`src/rtl/core_defs.sv`:
```
// ---------------------------------------------------------------------------
// core_defs: shared encodings for the pipeline controller.
//   fwd_sel_e    : ALU operand source (register file, MEM result, WB result)
//   trap_cause_e : trap cause reported alongside trap_o
//   ctrl_state_e : pipeline_ctrl sequencer states
//   STALL_* / FLUSH_* : common stall {MEM,EX,ID,IF} and flush {MEM,EX,ID} patterns
// ---------------------------------------------------------------------------
package core_defs;

  typedef enum logic [1:0] {
    FWD_RF  = 2'b00,
    FWD_MEM = 2'b01,
    FWD_WB  = 2'b10
  } fwd_sel_e;

  typedef enum logic [1:0] {
    TRAP_NONE     = 2'b00,
    TRAP_ILLEGAL  = 2'b01,
    TRAP_DMEM_TMO = 2'b10
  } trap_cause_e;

  typedef enum logic [1:0] {
    ST_RUN,
    ST_DMEM_WAIT,
    ST_FENCE_DRAIN,
    ST_TRAP_FLUSH
  } ctrl_state_e;

  localparam logic [3:0] STALL_NONE  = 4'b0000;
  localparam logic [3:0] STALL_FRONT = 4'b0011;
  localparam logic [3:0] STALL_ALL   = 4'b1111;

  localparam logic [2:0] FLUSH_NONE  = 3'b000;
  localparam logic [2:0] FLUSH_EX    = 3'b010;
  localparam logic [2:0] FLUSH_ID_EX = 3'b011;
  localparam logic [2:0] FLUSH_ALL   = 3'b111;

endpackage

```
`src/rtl/hazard_detect.sv`:
```
// ---------------------------------------------------------------------------
// hazard_detect: combinational compare of the ID source registers against the
// EX/MEM/WB destinations.
//   Inputs : id_rs1/id_rs2, and per stage valid, reg write-enable and rd.
//   Outputs: raw_ex/raw_mem/raw_wb - ID reads a register that stage will write
//            fwd_a/fwd_b           - operand source for rs1/rs2 (MEM beats WB)
// A producer only counts when it is valid, writes rd, and rd is not x0.
// Build option: PIPE_CTRL_FWD_EN enables forward selects; otherwise both are
// tied to the register file.
// ---------------------------------------------------------------------------
module hazard_detect
  import core_defs::*;
#(
  parameter int unsigned REG_AW = 5
) (
  input  logic [REG_AW-1:0] id_rs1,
  input  logic [REG_AW-1:0] id_rs2,
  input  logic              ex_valid,
  input  logic              ex_we,
  input  logic [REG_AW-1:0] ex_rd,
  input  logic              mem_valid,
  input  logic              mem_we,
  input  logic [REG_AW-1:0] mem_rd,
  input  logic              wb_valid,
  input  logic              wb_we,
  input  logic [REG_AW-1:0] wb_rd,
  output logic              raw_ex,
  output logic              raw_mem,
  output logic              raw_wb,
  output fwd_sel_e          fwd_a,
  output fwd_sel_e          fwd_b
);

  logic ex_live, mem_live, wb_live;
  logic mem_a, mem_b, wb_a, wb_b;

  assign ex_live  = ex_valid  && ex_we  && (ex_rd  != '0);
  assign mem_live = mem_valid && mem_we && (mem_rd != '0);
  assign wb_live  = wb_valid  && wb_we  && (wb_rd  != '0);

  assign mem_a = mem_live && (mem_rd == id_rs1);
  assign mem_b = mem_live && (mem_rd == id_rs2);
  assign wb_a  = wb_live  && (wb_rd  == id_rs1);
  assign wb_b  = wb_live  && (wb_rd  == id_rs2);

  assign raw_ex  = ex_live && ((ex_rd == id_rs1) || (ex_rd == id_rs2));
  assign raw_mem = mem_a || mem_b;
  assign raw_wb  = wb_a  || wb_b;

  always_comb begin
    fwd_a = FWD_RF;
    fwd_b = FWD_RF;
`ifdef PIPE_CTRL_FWD_EN
    if (mem_a)     fwd_a = FWD_MEM;
    else if (wb_a) fwd_a = FWD_WB;
    if (mem_b)     fwd_b = FWD_MEM;
    else if (wb_b) fwd_b = FWD_WB;
`endif
  end

endmodule

```
`src/rtl/pipeline_ctrl.sv`:
```
// ---------------------------------------------------------------------------
// pipeline_ctrl: stall/flush/forwarding sequencer for the IF/ID/EX/MEM/WB core.
// Ports:
//   clk_i, rst_i (async, active-high)
//   id_*   : ID valid, rs1/rs2, FENCE and illegal-instruction flags
//   ex_*   : EX valid, rd, reg write, load flag, resolved redirect
//   mem_*  : MEM valid, rd, reg write; dmem_req_i/dmem_ack_i handshake
//   wb_*   : WB valid, rd, reg write
//   stall_o {MEM,EX,ID,IF}, flush_o {MEM,EX,ID}, fwd_a_o/fwd_b_o operand
//   selects, trap_o one-cycle trap pulse with trap_cause_o.
// Parameters: REG_AW, DMEM_TMO (dmem watchdog limit, 1..255),
//   TRAP_FLUSH_N (flush-all cycles after a trap, 1..3).
// Build option: PIPE_CTRL_FWD_EN - MEM/WB RAW hazards are forwarded and only
//   load-use stalls; without it any RAW against EX/MEM/WB stalls.
// All outputs are combinational and forced low while rst_i is high.
// ---------------------------------------------------------------------------
module pipeline_ctrl
  import core_defs::*;
#(
  parameter int unsigned REG_AW       = 5,
  parameter int unsigned DMEM_TMO     = 255,
  parameter int unsigned TRAP_FLUSH_N = 2
) (
  input  logic              clk_i,
  input  logic              rst_i,
  input  logic              id_valid_i,
  input  logic [REG_AW-1:0] id_rs1_i,
  input  logic [REG_AW-1:0] id_rs2_i,
  input  logic              id_is_fence_i,
  input  logic              id_illegal_i,
  input  logic              ex_valid_i,
  input  logic [REG_AW-1:0] ex_rd_i,
  input  logic              ex_reg_we_i,
  input  logic              ex_is_ld_i,
  input  logic              ex_redirect_i,
  input  logic              mem_valid_i,
  input  logic [REG_AW-1:0] mem_rd_i,
  input  logic              mem_reg_we_i,
  input  logic              dmem_req_i,
  input  logic              dmem_ack_i,
  input  logic              wb_valid_i,
  input  logic [REG_AW-1:0] wb_rd_i,
  input  logic              wb_reg_we_i,
  output logic [3:0]        stall_o,
  output logic [2:0]        flush_o,
  output logic [1:0]        fwd_a_o,
  output logic [1:0]        fwd_b_o,
  output logic              trap_o,
  output logic [1:0]        trap_cause_o
);

  localparam logic [7:0] WD_LIMIT = 8'(DMEM_TMO);
  localparam logic [1:0] TF_LAST  = 2'(TRAP_FLUSH_N - 1);

  ctrl_state_e state_q, state_d;
  logic [7:0]  wd_cnt_q, wd_cnt_d;
  logic [1:0]  tf_cnt_q, tf_cnt_d;

  logic        raw_ex, raw_mem, raw_wb;
  fwd_sel_e    hd_fwd_a, hd_fwd_b;
  logic        data_hazard, fence_block;

  logic [3:0]  stall_d;
  logic [2:0]  flush_d;
  logic        trap_d;
  trap_cause_e cause_d;

  hazard_detect #(
    .REG_AW (REG_AW)
  ) u_hazard_detect (
    .id_rs1    (id_rs1_i),
    .id_rs2    (id_rs2_i),
    .ex_valid  (ex_valid_i),
    .ex_we     (ex_reg_we_i),
    .ex_rd     (ex_rd_i),
    .mem_valid (mem_valid_i),
    .mem_we    (mem_reg_we_i),
    .mem_rd    (mem_rd_i),
    .wb_valid  (wb_valid_i),
    .wb_we     (wb_reg_we_i),
    .wb_rd     (wb_rd_i),
    .raw_ex    (raw_ex),
    .raw_mem   (raw_mem),
    .raw_wb    (raw_wb),
    .fwd_a     (hd_fwd_a),
    .fwd_b     (hd_fwd_b)
  );

`ifdef PIPE_CTRL_FWD_EN
  // MEM/WB producers are covered by the forward muxes; only a load still in
  // EX cannot be forwarded in time.
  logic unused_raw;
  assign unused_raw  = raw_mem | raw_wb;
  assign data_hazard = id_valid_i && raw_ex && ex_is_ld_i;
`else
  // Without forwarding a load in EX is just another RAW producer.
  logic unused_ld;
  assign unused_ld   = ex_is_ld_i;
  assign data_hazard = id_valid_i && (raw_ex || raw_mem || raw_wb);
`endif

  assign fence_block = id_valid_i && id_is_fence_i &&
                       (ex_valid_i || mem_valid_i || wb_valid_i);

  // DMEM_WAIT on its ack cycle and FENCE_DRAIN both fall through to the RUN
  // priority chain: the pipe moves that cycle, so a fence that is still
  // blocked re-enters FENCE_DRAIN and a pending illegal is taken then.
  always_comb begin
    state_d  = ST_RUN;
    wd_cnt_d = '0;
    tf_cnt_d = '0;
    stall_d  = STALL_NONE;
    flush_d  = FLUSH_NONE;
    trap_d   = 1'b0;
    cause_d  = TRAP_NONE;

    if (state_q == ST_TRAP_FLUSH) begin
      flush_d = FLUSH_ALL;
      if (tf_cnt_q != TF_LAST) begin
        state_d  = ST_TRAP_FLUSH;
        tf_cnt_d = tf_cnt_q + 2'd1;
      end
    end else if ((state_q == ST_DMEM_WAIT) && !dmem_ack_i) begin
      if (wd_cnt_q == WD_LIMIT) begin
        trap_d  = 1'b1;
        cause_d = TRAP_DMEM_TMO;
        state_d = ST_TRAP_FLUSH;
      end else begin
        stall_d  = STALL_ALL;
        wd_cnt_d = wd_cnt_q + 8'd1;
        state_d  = ST_DMEM_WAIT;
      end
    end else if (dmem_req_i && !dmem_ack_i) begin
      stall_d  = STALL_ALL;
      wd_cnt_d = 8'd1;
      state_d  = ST_DMEM_WAIT;
    end else if (id_valid_i && id_illegal_i && !ex_redirect_i) begin
      trap_d  = 1'b1;
      cause_d = TRAP_ILLEGAL;
      state_d = ST_TRAP_FLUSH;
    end else if (ex_redirect_i) begin
      flush_d = FLUSH_ID_EX;
    end else if (data_hazard) begin
      stall_d = STALL_FRONT;
      flush_d = FLUSH_EX;
    end else if (fence_block) begin
      stall_d = STALL_FRONT;
      flush_d = FLUSH_EX;
      state_d = ST_FENCE_DRAIN;
    end
  end

  always_ff @(posedge clk_i or posedge rst_i) begin
    if (rst_i) begin
      state_q  <= ST_RUN;
      wd_cnt_q <= '0;
      tf_cnt_q <= '0;
    end else begin
      state_q  <= state_d;
      wd_cnt_q <= wd_cnt_d;
      tf_cnt_q <= tf_cnt_d;
    end
  end

  assign stall_o      = rst_i ? STALL_NONE : stall_d;
  assign flush_o      = rst_i ? FLUSH_NONE : flush_d;
  assign fwd_a_o      = rst_i ? FWD_RF     : hd_fwd_a;
  assign fwd_b_o      = rst_i ? FWD_RF     : hd_fwd_b;
  assign trap_o       = rst_i ? 1'b0       : trap_d;
  assign trap_cause_o = rst_i ? TRAP_NONE  : cause_d;

endmodule

```
`config.mk`:
```
export PLATFORM = asap7
export DESIGN_NAME = pipeline_ctrl
export DESIGN_NICKNAME = d
export VERILOG_FILES = /design/src/rtl/core_defs.sv /design/src/rtl/hazard_detect.sv /design/src/rtl/pipeline_ctrl.sv
export SDC_FILE = /design/constraint.sdc
export NUM_CORES = 1
export LEC_CHECK = 0
export ABC_AREA = 1
export BUFFER_PORTS_ARGS = -buffer_cell BUFx2_ASAP7_75t_R
export CAP_MARGIN = 20
export CORE_MARGIN = 0.75
export CORE_UTILIZATION = 25
export CORNER = BC
export CTS_BUF_LIST = BUFx8_ASAP7_75t_R
export DETAILED_ROUTE_END_ITERATION = 8
export GPL_TIMING_DRIVEN = 1
export PLACE_DENSITY_LB_ADDON = 0.05
export SYNTH_ARGS = -nofsm -noshare
export SYNTH_HDL_FRONTEND = slang
export SYNTH_HIERARCHICAL = 1
export SYNTH_MINIMUM_KEEP_SIZE = 0
export SYNTH_SLANG_ARGS = --single-unit
```
`constraint.sdc`:
```
# times in ps, capacitances in fF
create_clock -name clk_i -period 380 [get_ports clk_i]
set_input_delay 76 -clock clk_i [delete_from_list [all_inputs] [get_ports clk_i]]
set_output_delay 76 -clock clk_i [all_outputs]
set_load 3 [all_outputs]
```
Word level (Yosys, flattened, before mapping):

Cells that the tools add are included.

* flip-flop bits (word level): 12
* logic and storage cells: 89

* add/subtract/negate cells: 2
* equal/unequal tests: 10
* multiplexer cells: 44
* reductions and logical operators: 30

Operator list (number)
* $mux 2: 25
* $eq 5x5->1: 6
* $mux 8: 3
* $mux 4: 5
* $logic_and 1x1->1: 18
* $reduce_bool 5->1: 3
* $mux 1: 9
* $add 8x1->8 const B: 1
* $eq 8x8->1 const B: 1
* $logic_or 1x1->1: 7
* $mux 3: 2
* $add 2x1->2 const B: 1
* $eq 2x1->1 const B: 1
* $eq 2x2->1 const B: 1
* $logic_not 1->1: 2
* $ne 2x1->1 const B: 1

Logic depth before layout (Yosys ltp):

Gate-level depths: netlist (run 1).

* depth after elaboration: 14
* gate-level depth with buffers: 9
* mapped depth without buffers: 9

By module:

Netlist (run 1), hierarchy kept.

By module, submodules not included
* pipeline_ctrl: instances 1, cells each 106, area each 12.816 um^2
* hazard_detect: instances 1, cells each 65, area each 8.427 um^2

Worst setup path after synthesis (run 1):

Ideal clock, no wire load.

* path kind: input-to-output
* start point: in wb_rd_i[4]
* end point: out stall_o[1]
* arrival: 199.6 ps
* path slack: 104.4 ps
* stages: 9
* path buffers: 1
* cells stage by stage: XOR2x2 > NOR2x1 > NAND3x1 > AOI21x1 > NOR3x1 > OAI21x1 > NAND3x1 > NAND2x2 > BUFx2

* word-level cells in the longest chain between the ends: 13
* elaborated cells between the ends (all ways): 16
* those cells by class: eq/ne: 2; mux: 7; reduce/logical: 7

Ends and longest elaborated chain
* from (decl): RTL line pipeline_ctrl.sv:42 `input logic [REG_AW-1:0] wb_rd_i,`
* $reduce_bool 5->1: RTL line hazard_detect.sv:39 `assign wb_live = wb_valid && wb_we && (wb_rd != '0);`
* $logic_and 1x1->1: RTL line hazard_detect.sv:39
* $logic_and 1x1->1, on equally long branches: RTL line hazard_detect.sv:43, hazard_detect.sv:44
* $logic_or 1x1->1 *: RTL line hazard_detect.sv:48 `assign raw_wb = wb_a || wb_b;`
* named net raw_wb: RTL line pipeline_ctrl.sv:59 `logic raw_ex, raw_mem, raw_wb;`
* $logic_or 1x1->1 *: RTL line pipeline_ctrl.sv:99 `assign data_hazard = id_valid_i && (raw_ex || raw_mem || raw_wb);`
* $logic_and 1x1->1 *: RTL line pipeline_ctrl.sv:99
* $mux 2 *: RTL line pipeline_ctrl.sv:143 `end else if (data_hazard) begin`
* $mux 2 *: RTL line pipeline_ctrl.sv:141 `end else if (ex_redirect_i) begin`
* $mux 2 *: RTL line pipeline_ctrl.sv:137 `end else if (id_valid_i && id_illegal_i && !ex_redirect_i) begin`
* $mux 4 *: RTL line pipeline_ctrl.sv:133 `end else if (dmem_req_i && !dmem_ack_i) begin`
* $mux 4 *: RTL line pipeline_ctrl.sv:123 `end else if ((state_q == ST_DMEM_WAIT) && !dmem_ack_i) begin`
* $mux 4 *: RTL line pipeline_ctrl.sv:117 `if (state_q == ST_TRAP_FLUSH) begin`
* $mux 4 *: RTL line pipeline_ctrl.sv:165 `assign stall_o = rst_i ? STALL_NONE : stall_d;`
* to (decl): RTL line pipeline_ctrl.sv:44 `output logic [3:0] stall_o,`

Mark *: on every way through the listed nets, which the timed path passes. The rest lies on a longest branch.

Worst setup path after layout (run 1):

* start point: in mem_rd_i[4]
* end point: out stall_o[0]

* word-level cells in the longest chain between the ends: 14
* elaborated cells between the ends (all ways): 17
* those cells by class: eq/ne: 2; mux: 7; reduce/logical: 8

Ends and longest elaborated chain
* from (decl): RTL line pipeline_ctrl.sv:37 `input logic [REG_AW-1:0] mem_rd_i,`
* $reduce_bool 5->1: RTL line hazard_detect.sv:38 `assign mem_live = mem_valid && mem_we && (mem_rd != '0);`
* $logic_and 1x1->1: RTL line hazard_detect.sv:38
* $logic_and 1x1->1, on equally long branches: RTL line hazard_detect.sv:41, hazard_detect.sv:42
* $logic_or 1x1->1 *: RTL line hazard_detect.sv:47 `assign raw_mem = mem_a || mem_b;`
* named net raw_mem: RTL line pipeline_ctrl.sv:59
* $logic_or 1x1->1 * (2 in a row): RTL line pipeline_ctrl.sv:99
* $logic_and 1x1->1 *: RTL line pipeline_ctrl.sv:99
* $mux 2 *: RTL line pipeline_ctrl.sv:143
* $mux 2 *: RTL line pipeline_ctrl.sv:141
* $mux 2 *: RTL line pipeline_ctrl.sv:137
* $mux 4 *: RTL line pipeline_ctrl.sv:133
* $mux 4 *: RTL line pipeline_ctrl.sv:123
* $mux 4 *: RTL line pipeline_ctrl.sv:117
* $mux 4 *: RTL line pipeline_ctrl.sv:165

Marks and branches as above.

==> results of run 1 <==
cell type report:
| type | count | area (um2) | area share [%] |
|---|---|---|---|
| Sequential cell | 12 | 4.55 | 16.6 |
| Tap cell | 66 | 1.92 | 7.01 |
| Tie cell | 16 | 0.700 | 2.55 |
| Multi-Input combinational cell | 127 | 15.0 | 54.5 |
| Inverter | 23 | 1.11 | 4.04 |
| Timing Repair Buffer | 48 | 3.50 | 12.7 |
| Clock buffer | 4 | 0.700 | 2.55 |
path summary, 6_finish.rpt:
check / from / end / slack [ps] / cells after the start
worst max-delay path: mem_rd_i[4] / stall_o[0] / 84 / 10
worst min register to register: tf_cnt_q[1] / tf_cnt_q[1] / 47 / 2
max in group asynchronous: rst_i / wd_cnt_q[1] / 307 / 2
min in group asynchronous: rst_i / state_q[1] / 59 / 2
worst max register to register: state_q[0] / state_q[1] / 223 / 6
worst min-delay path: tf_cnt_q[1] / tf_cnt_q[1] / 47 / 2
critical path, stage by stage:
cell and delay (ps):
BUFx2 15, XOR2x2 26, NOR2x1 9, NAND3x1 13, AOI21x1 11, NOR3x1 15
OAI21x1 12, NAND3x1 15, NAND2x2 8, BUFx2 17
cell usage after synthesis, types with 5 or more instances:
library cell / count / area share (%)
NAND2x1: 11 / 4.5
XOR2x2: 24 / 18
NAND3x1: 7 / 5.3
DFFASRHQNx1: 12 / 21
AND3x1: 5 / 2.1
XNOR2x2: 6 / 4.5
AND2x2: 13 / 5.4
AOI21x1: 7 / 3.8
INVx1: 18 / 3.7
NOR2x1: 24 / 9.9
OAI21x1: 8 / 4.4
BUFx2: 6 / 2.1
power by group:
group	total, uW	switching [uW]	internal, uW
Sequential	37.6	3.94	33.6
Clock	65.6	18.2	47.4
Combinational	79.0	39.9	39.1
flip-flops by register name, indices dropped and copies added (netlist names):
signal and count:
wd_cnt_q 8, state_q 2, tf_cnt_q 2
kinds of logic (layout without fill, tap and decap cells):
group	Yosys count	after routing	synth area share, %
and+or+nand+nor	75	75	36.4
xor gates and xnor gates	30	30	22.6
buffers and inverters	30	75	7.69
AOI/OAI and AO/OA	22	22	11.4
DFF	12	12	21.4
other	2	16	0.412
per-stage QoR:
stage	instances	power (uW)	utilization [%]	hold WS (ps)	worst slack, ps
after global placement	292	118	32.7	46.9	81.1
after detailed placement	292	118	32.7	47.2	81.8
after CTS	296	184	33.6	47.6	81.8
after floorplan	185	98.3	-	45.1	104
final	296	182	33.6	46.9	84.2
after global routing	296	189	33.6	50.0	75.4
layer usage:
metal | vias up | global-route usage (%)
M1 | 627 | -
M5 | 0 | 1.77
M2 | 770 | 10.8
M7 | - | 0
M6 | 0 | 0
M3 | 60 | 8.25
M4 | 29 | 1.52
==> results.json, run 1 <==
{
  "status": "completed",
  "h-tree-depth": 1,
  "grt_pass1_vias": 1574,
  "fin_crit_ps": 296,
  "dr.pass1.iters": 2,
  "drtAntennaViolNets": 0,
  "arrival_ps": 220,
  "p_leak_uw": 0.0160,
  "wl_m4_um": 22,
  "die_h_um": 10.7,
  "wire_per_inst_um": 1.35,
  "cts-root-buf": "BUFx8",
  "grt_overflow": 0,
  "hold_path.class": "register to register",
  "die_area_um2": 115,
  "setup_viol": 0,
  "synthArstFlopShare_pct": 100,
  "nFillCells": 451,
  "placed_area_um2": 26.8,
  "wl_um": 399,
  "port_buffers": 48,
  "clk_pin_slew_ps": 9,
  "grt_pass1_wl_um": 672,
  "cts-resized-gates": 0,
  "wl_m3_um": 169,
  "avgSynthCellArea_um2": 0.124,
  "max_slew.worst_pin.slew_ps": 41.5,
  "avgViaCountPerCell": 5.02,
  "synth_seq_cells": 12,
  "hold_buffers": 0,
  "rsz0062_at_grt": "no",
  "final.setup_skew_ps": 0.805,
  "core_um2": 81.8,
  "n_antenna_cell": 0,
  "critPathKind": "input pin to output pin",
  "synth_cell_type_count": 26,
  "stdcell_area_um2": 27.5,
  "clock_sinks": 12,
  "final_layout_size_suffix_gt1_share_pct": 49.1,
  "syn_to_final_growth_pct": 29.2,
  "hpwl_um": 366,
  "cts_buffers": 3,
  "yosysSeqAreaShare_pct": 21.4,
  "track_usage_pct": 4.55,
  "syn_inst": 171,
  "start_util_pct": 26.0,
  "cts_tree": "done",
  "synth_flop_cell": "DFFASRHQNx1",
  "maxSlewViolCount": 0,
  "period_share_pct": 77.8,
  "nNetsFinal": 271,
  "postCtsSetupRepairBufs": 0,
  "max_freq_mhz": 3380,
  "drc": 0,
  "die_width_um": 10.7,
  "hold_violations": 0,
  "gp_congestion": 0.520,
  "rows": 33,
  "synth_area_um2": 21.2,
  "max_slew_margin_pct": 87.0,
  "top_layer": "M5",
  "drv_cap": 0,
  "tns_ps": 0,
  "crit_fanout": 3,
  "cp.required_ps": 304,
  "boundaryPins": 54,
  "cp-start-kind": "input pin",
  "mostFrequentLayoutCells": "BUFx2 (48), NOR2x1 (24), XOR2x2 (24), INVx1 (18), AND2x2 (13)",
  "via_count": 1486,
  "ys_warn_count": 33,
  "clock_latency_ps": 32,
  "grt_max_degree": 19,
  "drtIter0Drc": 11,
  "wl_m2_um": 180,
  "layout_commonest_cell": "BUFx2",
  "cts.path.max_buffers": 2,
  "peakVddDrop_v": 0.00171,
  "powerDensity_nw_per_um2": 6640,
  "end_kind": "output pin"
}
(Power assumes the default switching activity.)
==> run 2, diff against run 1 <==
clock period = 285 ps   (was 380 ps; I/O delays follow)
==> run 2 against run 1 <==
Worst setup slack lost 59 ps. Sequential share of layout area is the same. Wire length grew 0.25%. Critical path depth shrank 1. Worst hold slack lost 6.6 ps. Register-to-register slack lost 94 ps. Via count shrank 2.6%. Utilization is the same. Global-route usage is the same. Power grew 33%.
==> results.json, run 2 (synthesis results as in run 1) <==
{
  "hold_path.class": "input pin to async pin",
  "drtIter0Drc": 16,
  "wl_m4_um": 27,
  "gp_congestion": 0.520,
  "port_buffers": 48,
  "drv_cap": 0,
  "period_share_pct": 91.1,
  "avgViaCountPerCell": 4.89,
  "hold_violations": 0,
  "cts.path.max_buffers": 2,
  "grt_max_degree": 19,
  "wl_m3_um": 174,
  "drc": 0,
  "preCtsSetupSlack_ps": 24.8,
  "end_kind": "output pin",
  "fin_crit_ps": 259,
  "cts-root-buf": "BUFx8",
  "p_leak_uw": 0.0160,
  "arrival_ps": 203,
  "cp-start-kind": "register",
  "stdcell_area_um2": 27.5,
  "reg2reg_depth": 6,
  "nNetsFinal": 271,
  "largest_reg_flops": 8,
  "maxSlewViolCount": 0,
  "cts_tree": "done",
  "final_layout_size_suffix_gt1_share_pct": 49.1,
  "grt_pass1_vias": 1573,
  "syn_to_final_growth_pct": 29.2,
  "track_usage_pct": 4.55,
  "drtAntennaViolNets": 0,
  "wire_per_inst_um": 1.35,
  "grt_overflow": 0,
  "rsz0062_at_grt": "no",
  "max_freq_mhz": 3850,
  "nFillCells": 454,
  "wl_um": 400,
  "dp_cells": 292,
  "boundaryPins": 54,
  "clock_sinks": 12,
  "cts-resized-gates": 0,
  "core_um2": 81.8,
  "rows": 33,
  "dr.pass1.iters": 2,
  "die_width_um": 10.7,
  "regMostFlops": "wd_cnt_q",
  "placed_area_um2": 26.8,
  "hpwl_um": 369,
  "clk_pin_slew_ps": 9,
  "die_area_um2": 115,
  "instances_no_fill": 296,
  "grt_pass1_wl_um": 664,
  "die_h_um": 10.7,
  "tns_ps": 0,
  "top_regs": "wd_cnt_q (8), state_q (2), tf_cnt_q (2)",
  "n_antenna_cell": 0,
  "hold_buffers": 0,
  "start_util_pct": 26.0,
  "h-tree-depth": 1,
  "clock_latency_ps": 32,
  "top_layer": "M5",
  "peakVddDrop_v": 0.00237,
  "power.total_uw": 242,
  "layout_commonest_cell": "BUFx2",
  "final.setup_skew_ps": 0.972,
  "max_slew_margin_pct": 87.5,
  "critPathKind": "register to output pin",
  "crit_fanout": 4,
  "powerDensity_nw_per_um2": 8830,
  "rr_startpoint": "state_q[0]",
  "setup_viol": 0,
  "cp.required_ps": 228,
  "via_count": 1448,
  "layout_setup_ws_ps": 25.5,
  "status": "completed",
  "postCtsSetupRepairBufs": 0,
  "wl_m2_um": 176,
  "mostFrequentLayoutCells": "BUFx2 (48), NOR2x1 (24), XOR2x2 (24), INVx1 (18), AND2x2 (13)",
  "max_slew.worst_pin.slew_ps": 40.0,
  "startpoint": "wd_cnt_q[0]",
  "ff2ff_setup_slack_ps": 129,
  "cts_buffers": 3,
  "r2r-end": "state_q[1]"
}
==> run 2: routing by layer <==
layer	track usage (%)	vias to the layer above
M7	0	-
M2	10.5	735
M1	-	627
M3	8.41	60
M4	1.91	26
M6	0	0
M5	1.47	0
==> run 2: where the power goes <==
part	total [uW]	switching (uW)	internal [uW]
logic	105	53.3	52.1
clock network	86.7	23.5	63.2
registers	50.2	5.31	44.8
total	242	82.2	160
==> run 2: worst max-delay path by stage <==
stage	to	depth (start not counted)
after floorplan	stall_o[1]	9
after global placement	stall_o[0]	10
after global routing	stall_o[1]	9
after detailed placement	stall_o[1]	10
after CTS	stall_o[1]	9
final	stall_o[1]	9
==> run 2: final cells by class <==
type	count	area (um2)	share of cell area [%]
Inverter	23	1.11	4.04
Multi-Input combinational cell	127	15.0	54.5
Tie cell	16	0.700	2.55
Tap cell	66	1.92	7.01
Timing Repair Buffer	48	3.50	12.7
Clock buffer	4	0.700	2.55
Sequential cell	12	4.55	16.6
==> run 2: metrics by stage <==
stage / utilization (%) / hold slack [ps]
CTS: 33.6 / 40.8
floorplan: - / 45.1
global placement: 32.7 / 46.9
finish: 33.6 / 40.3
global route: 33.6 / 41.6
detailed placement: 32.7 / 46.9
==> run 2: worst max-delay path, stage by stage (launching register included) <==
cell	delay, ps
DFFASRHQNx1	51
NOR2x2	16
NAND2x2	16
NOR2x2	15
NAND2x2	12
NOR2x2	12
INVx3	10
NAND2x2	9
NAND2x2	8
BUFx2	17
==> run 3, diff against run 2 <==
RECOVER_POWER = 100   (was default)
==> run 3 against run 2 <==
Combinational power about the same. Non-clock buffer count unchanged. Largest power group unchanged. Final area down 0.58%.
==> results.json, run 3 (synthesis results as in run 1) <==
{
  "status": "completed",
  "clock_latency_ps": 32,
  "cp-start-kind": "register",
  "powerDensity_nw_per_um2": 8840,
  "wl_m4_um": 27,
  "clock_sinks": 12,
  "crit_slowest_cell": "DFFASRHQNx1",
  "max_freq_mhz": 3770,
  "rows": 33,
  "avgViaCountPerCell": 4.97,
  "regMostFlops": "wd_cnt_q",
  "wire_per_inst_um": 1.36,
  "gp_congestion": 0.520,
  "critical_path.top_delay_family": "simple AND/OR/NAND/NOR gates",
  "ff2ff_setup_slack_ps": 127,
  "placed_area_um2": 26.8,
  "power.total_uw": 241,
  "cts-resized-gates": 0,
  "drtAntennaViolNets": 0,
  "hold_path.class": "register to register",
  "tns_ps": 0,
  "drv_cap": 0,
  "top_layer": "M5",
  "rr_startpoint": "state_q[0]",
  "cpMostUsedCell": "NAND2x2",
  "top_regs": "wd_cnt_q (8), state_q (2), tf_cnt_q (2)",
  "die_area_um2": 115,
  "stdcell_area_um2": 27.3,
  "cts_buffers": 3,
  "min_path_cells": 2,
  "instances_no_fill": 296,
  "syn_to_final_growth_pct": 28.5,
  "setup_viol": 0,
  "via_count": 1470,
  "largest_reg_flops": 8,
  "mostFrequentLayoutCells": "BUFx2 (48), NOR2x1 (26), XOR2x2 (24), INVx1 (19), AND2x2 (13)",
  "crit_chain": "NOR2x2, NAND2x2, NOR2x1, NAND2x2, NOR2x2, INVx3, NAND2x2, NAND2x2, BUFx2",
  "final.setup_skew_ps": 0.749,
  "critPathBufInv": 2,
  "max_slew.worst_pin.slew_ps": 106,
  "peakVddDrop_v": 0.00237,
  "nNetsFinal": 271,
  "core_um2": 81.8,
  "dp_cells": 292,
  "grt_pass1_wl_um": 664,
  "wl_m2_um": 176,
  "end_kind": "output pin",
  "dr.pass1.iters": 2,
  "cts-root-buf": "BUFx8",
  "rsz0062_at_grt": "no",
  "grt_max_degree": 19,
  "clk_pin_slew_ps": 9,
  "cpPeakStageDelay_ps": 51,
  "fin_crit_ps": 265,
  "startpoint": "wd_cnt_q[0]",
  "hold_buffers": 0,
  "boundaryPins": 54,
  "port_buffers": 48,
  "layout_commonest_cell": "BUFx2",
  "critPathKind": "register to output pin",
  "final_layout_size_suffix_gt1_share_pct": 47.4,
  "nFillCells": 454,
  "h-tree-depth": 1,
  "max_slew_margin_pct": 66.7,
  "utilization_pct": 33.4,
  "hpwl_um": 369,
  "cts_tree": "done",
  "r2r-end": "state_q[1]",
  "wl_um": 402,
  "drtIter0Drc": 16,
  "reg2reg_depth": 6,
  "grt_overflow": 0,
  "start_util_pct": 26.0,
  "cp.required_ps": 228,
  "cts.path.max_buffers": 2,
  "p_leak_uw": 0.0159,
  "period_share_pct": 93.1,
  "postCtsSetupRepairBufs": 0,
  "grt_pass1_vias": 1573,
  "hold_end": "tf_cnt_q[1]",
  "worstHoldStart": "tf_cnt_q[1]",
  "arrival_ps": 208,
  "drc": 0,
  "maxSlewViolCount": 0,
  "track_usage_pct": 4.55,
  "wl_m3_um": 175,
  "die_width_um": 10.7,
  "n_antenna_cell": 0,
  "die_h_um": 10.7,
  "hold_violations": 0,
  "crit_fanout": 4
}
-- run 3: cell types whose count changed in the layout (fill, tap and decap cells not counted) --
cell and delta:
AND3x1 +1, AND3x2 -1, INVx1 +1, INVx3 -1, NOR2x1 +2, NOR2x2 -2
-- run 3: worst register-to-register path, delay by kind of cell, from the launching register on --
kind | cells | stage delay [ps]
AOI/OAI and AO/OA | 1 | 10
and+or+nand+nor | 3 | 60
buffers and inverters | 2 | 32
DFF | 1 | 44
-- run 3: power breakdown --
part           switching [uW]  leakage, uW  total (uW)  internal (uW)
Sequential               4.50      0.00124        49.3           44.8
Clock                    23.8     0.000609        87.0           63.2
Combinational            53.2       0.0141         105           51.7
-- run 3: how the worst max path moves through the flow --
stage / endpoint / slack, ps / depth (start not counted)
detailed placement: stall_o[1] / 25 / 10
global route: stall_o[1] / 10 / 9
CTS: stall_o[1] / 24 / 9
finish: stall_o[1] / 20 / 9
floorplan: stall_o[1] / 47 / 9
global placement: stall_o[0] / 24 / 10
-- run 3: cell type report --
class                           instances  area [um2]  area share, %
Multi-Input combinational cell        127        14.8           54.4
Sequential cell                        12        4.55           16.7
Timing Repair Buffer                   48        3.50           12.8
Tap cell                               66        1.92           7.05
Inverter                               23        1.08           3.95
Clock buffer                            4       0.700           2.56
Tie cell                               16       0.700           2.56
-- run 3: through the flow --
step / hold slack [ps] / setup slack [ps]
3_3_place_gp: 46.9 / 24.2
2_1_floorplan: 45.1 / 47.4
5_1_grt: 49.4 / 9.79
3_5_place_dp: 46.9 / 24.8
6_report: 47.1 / 19.8
4_1_cts: 40.8 / 23.7
-- run 3: layer usage --
layer / track usage, % / vias up
M3: 8.41 / 61
M7: 0 / -
M1: - / 627
M6: 0 / 0
M4: 1.91 / 26
M2: 10.5 / 756
M5: 1.47 / 0
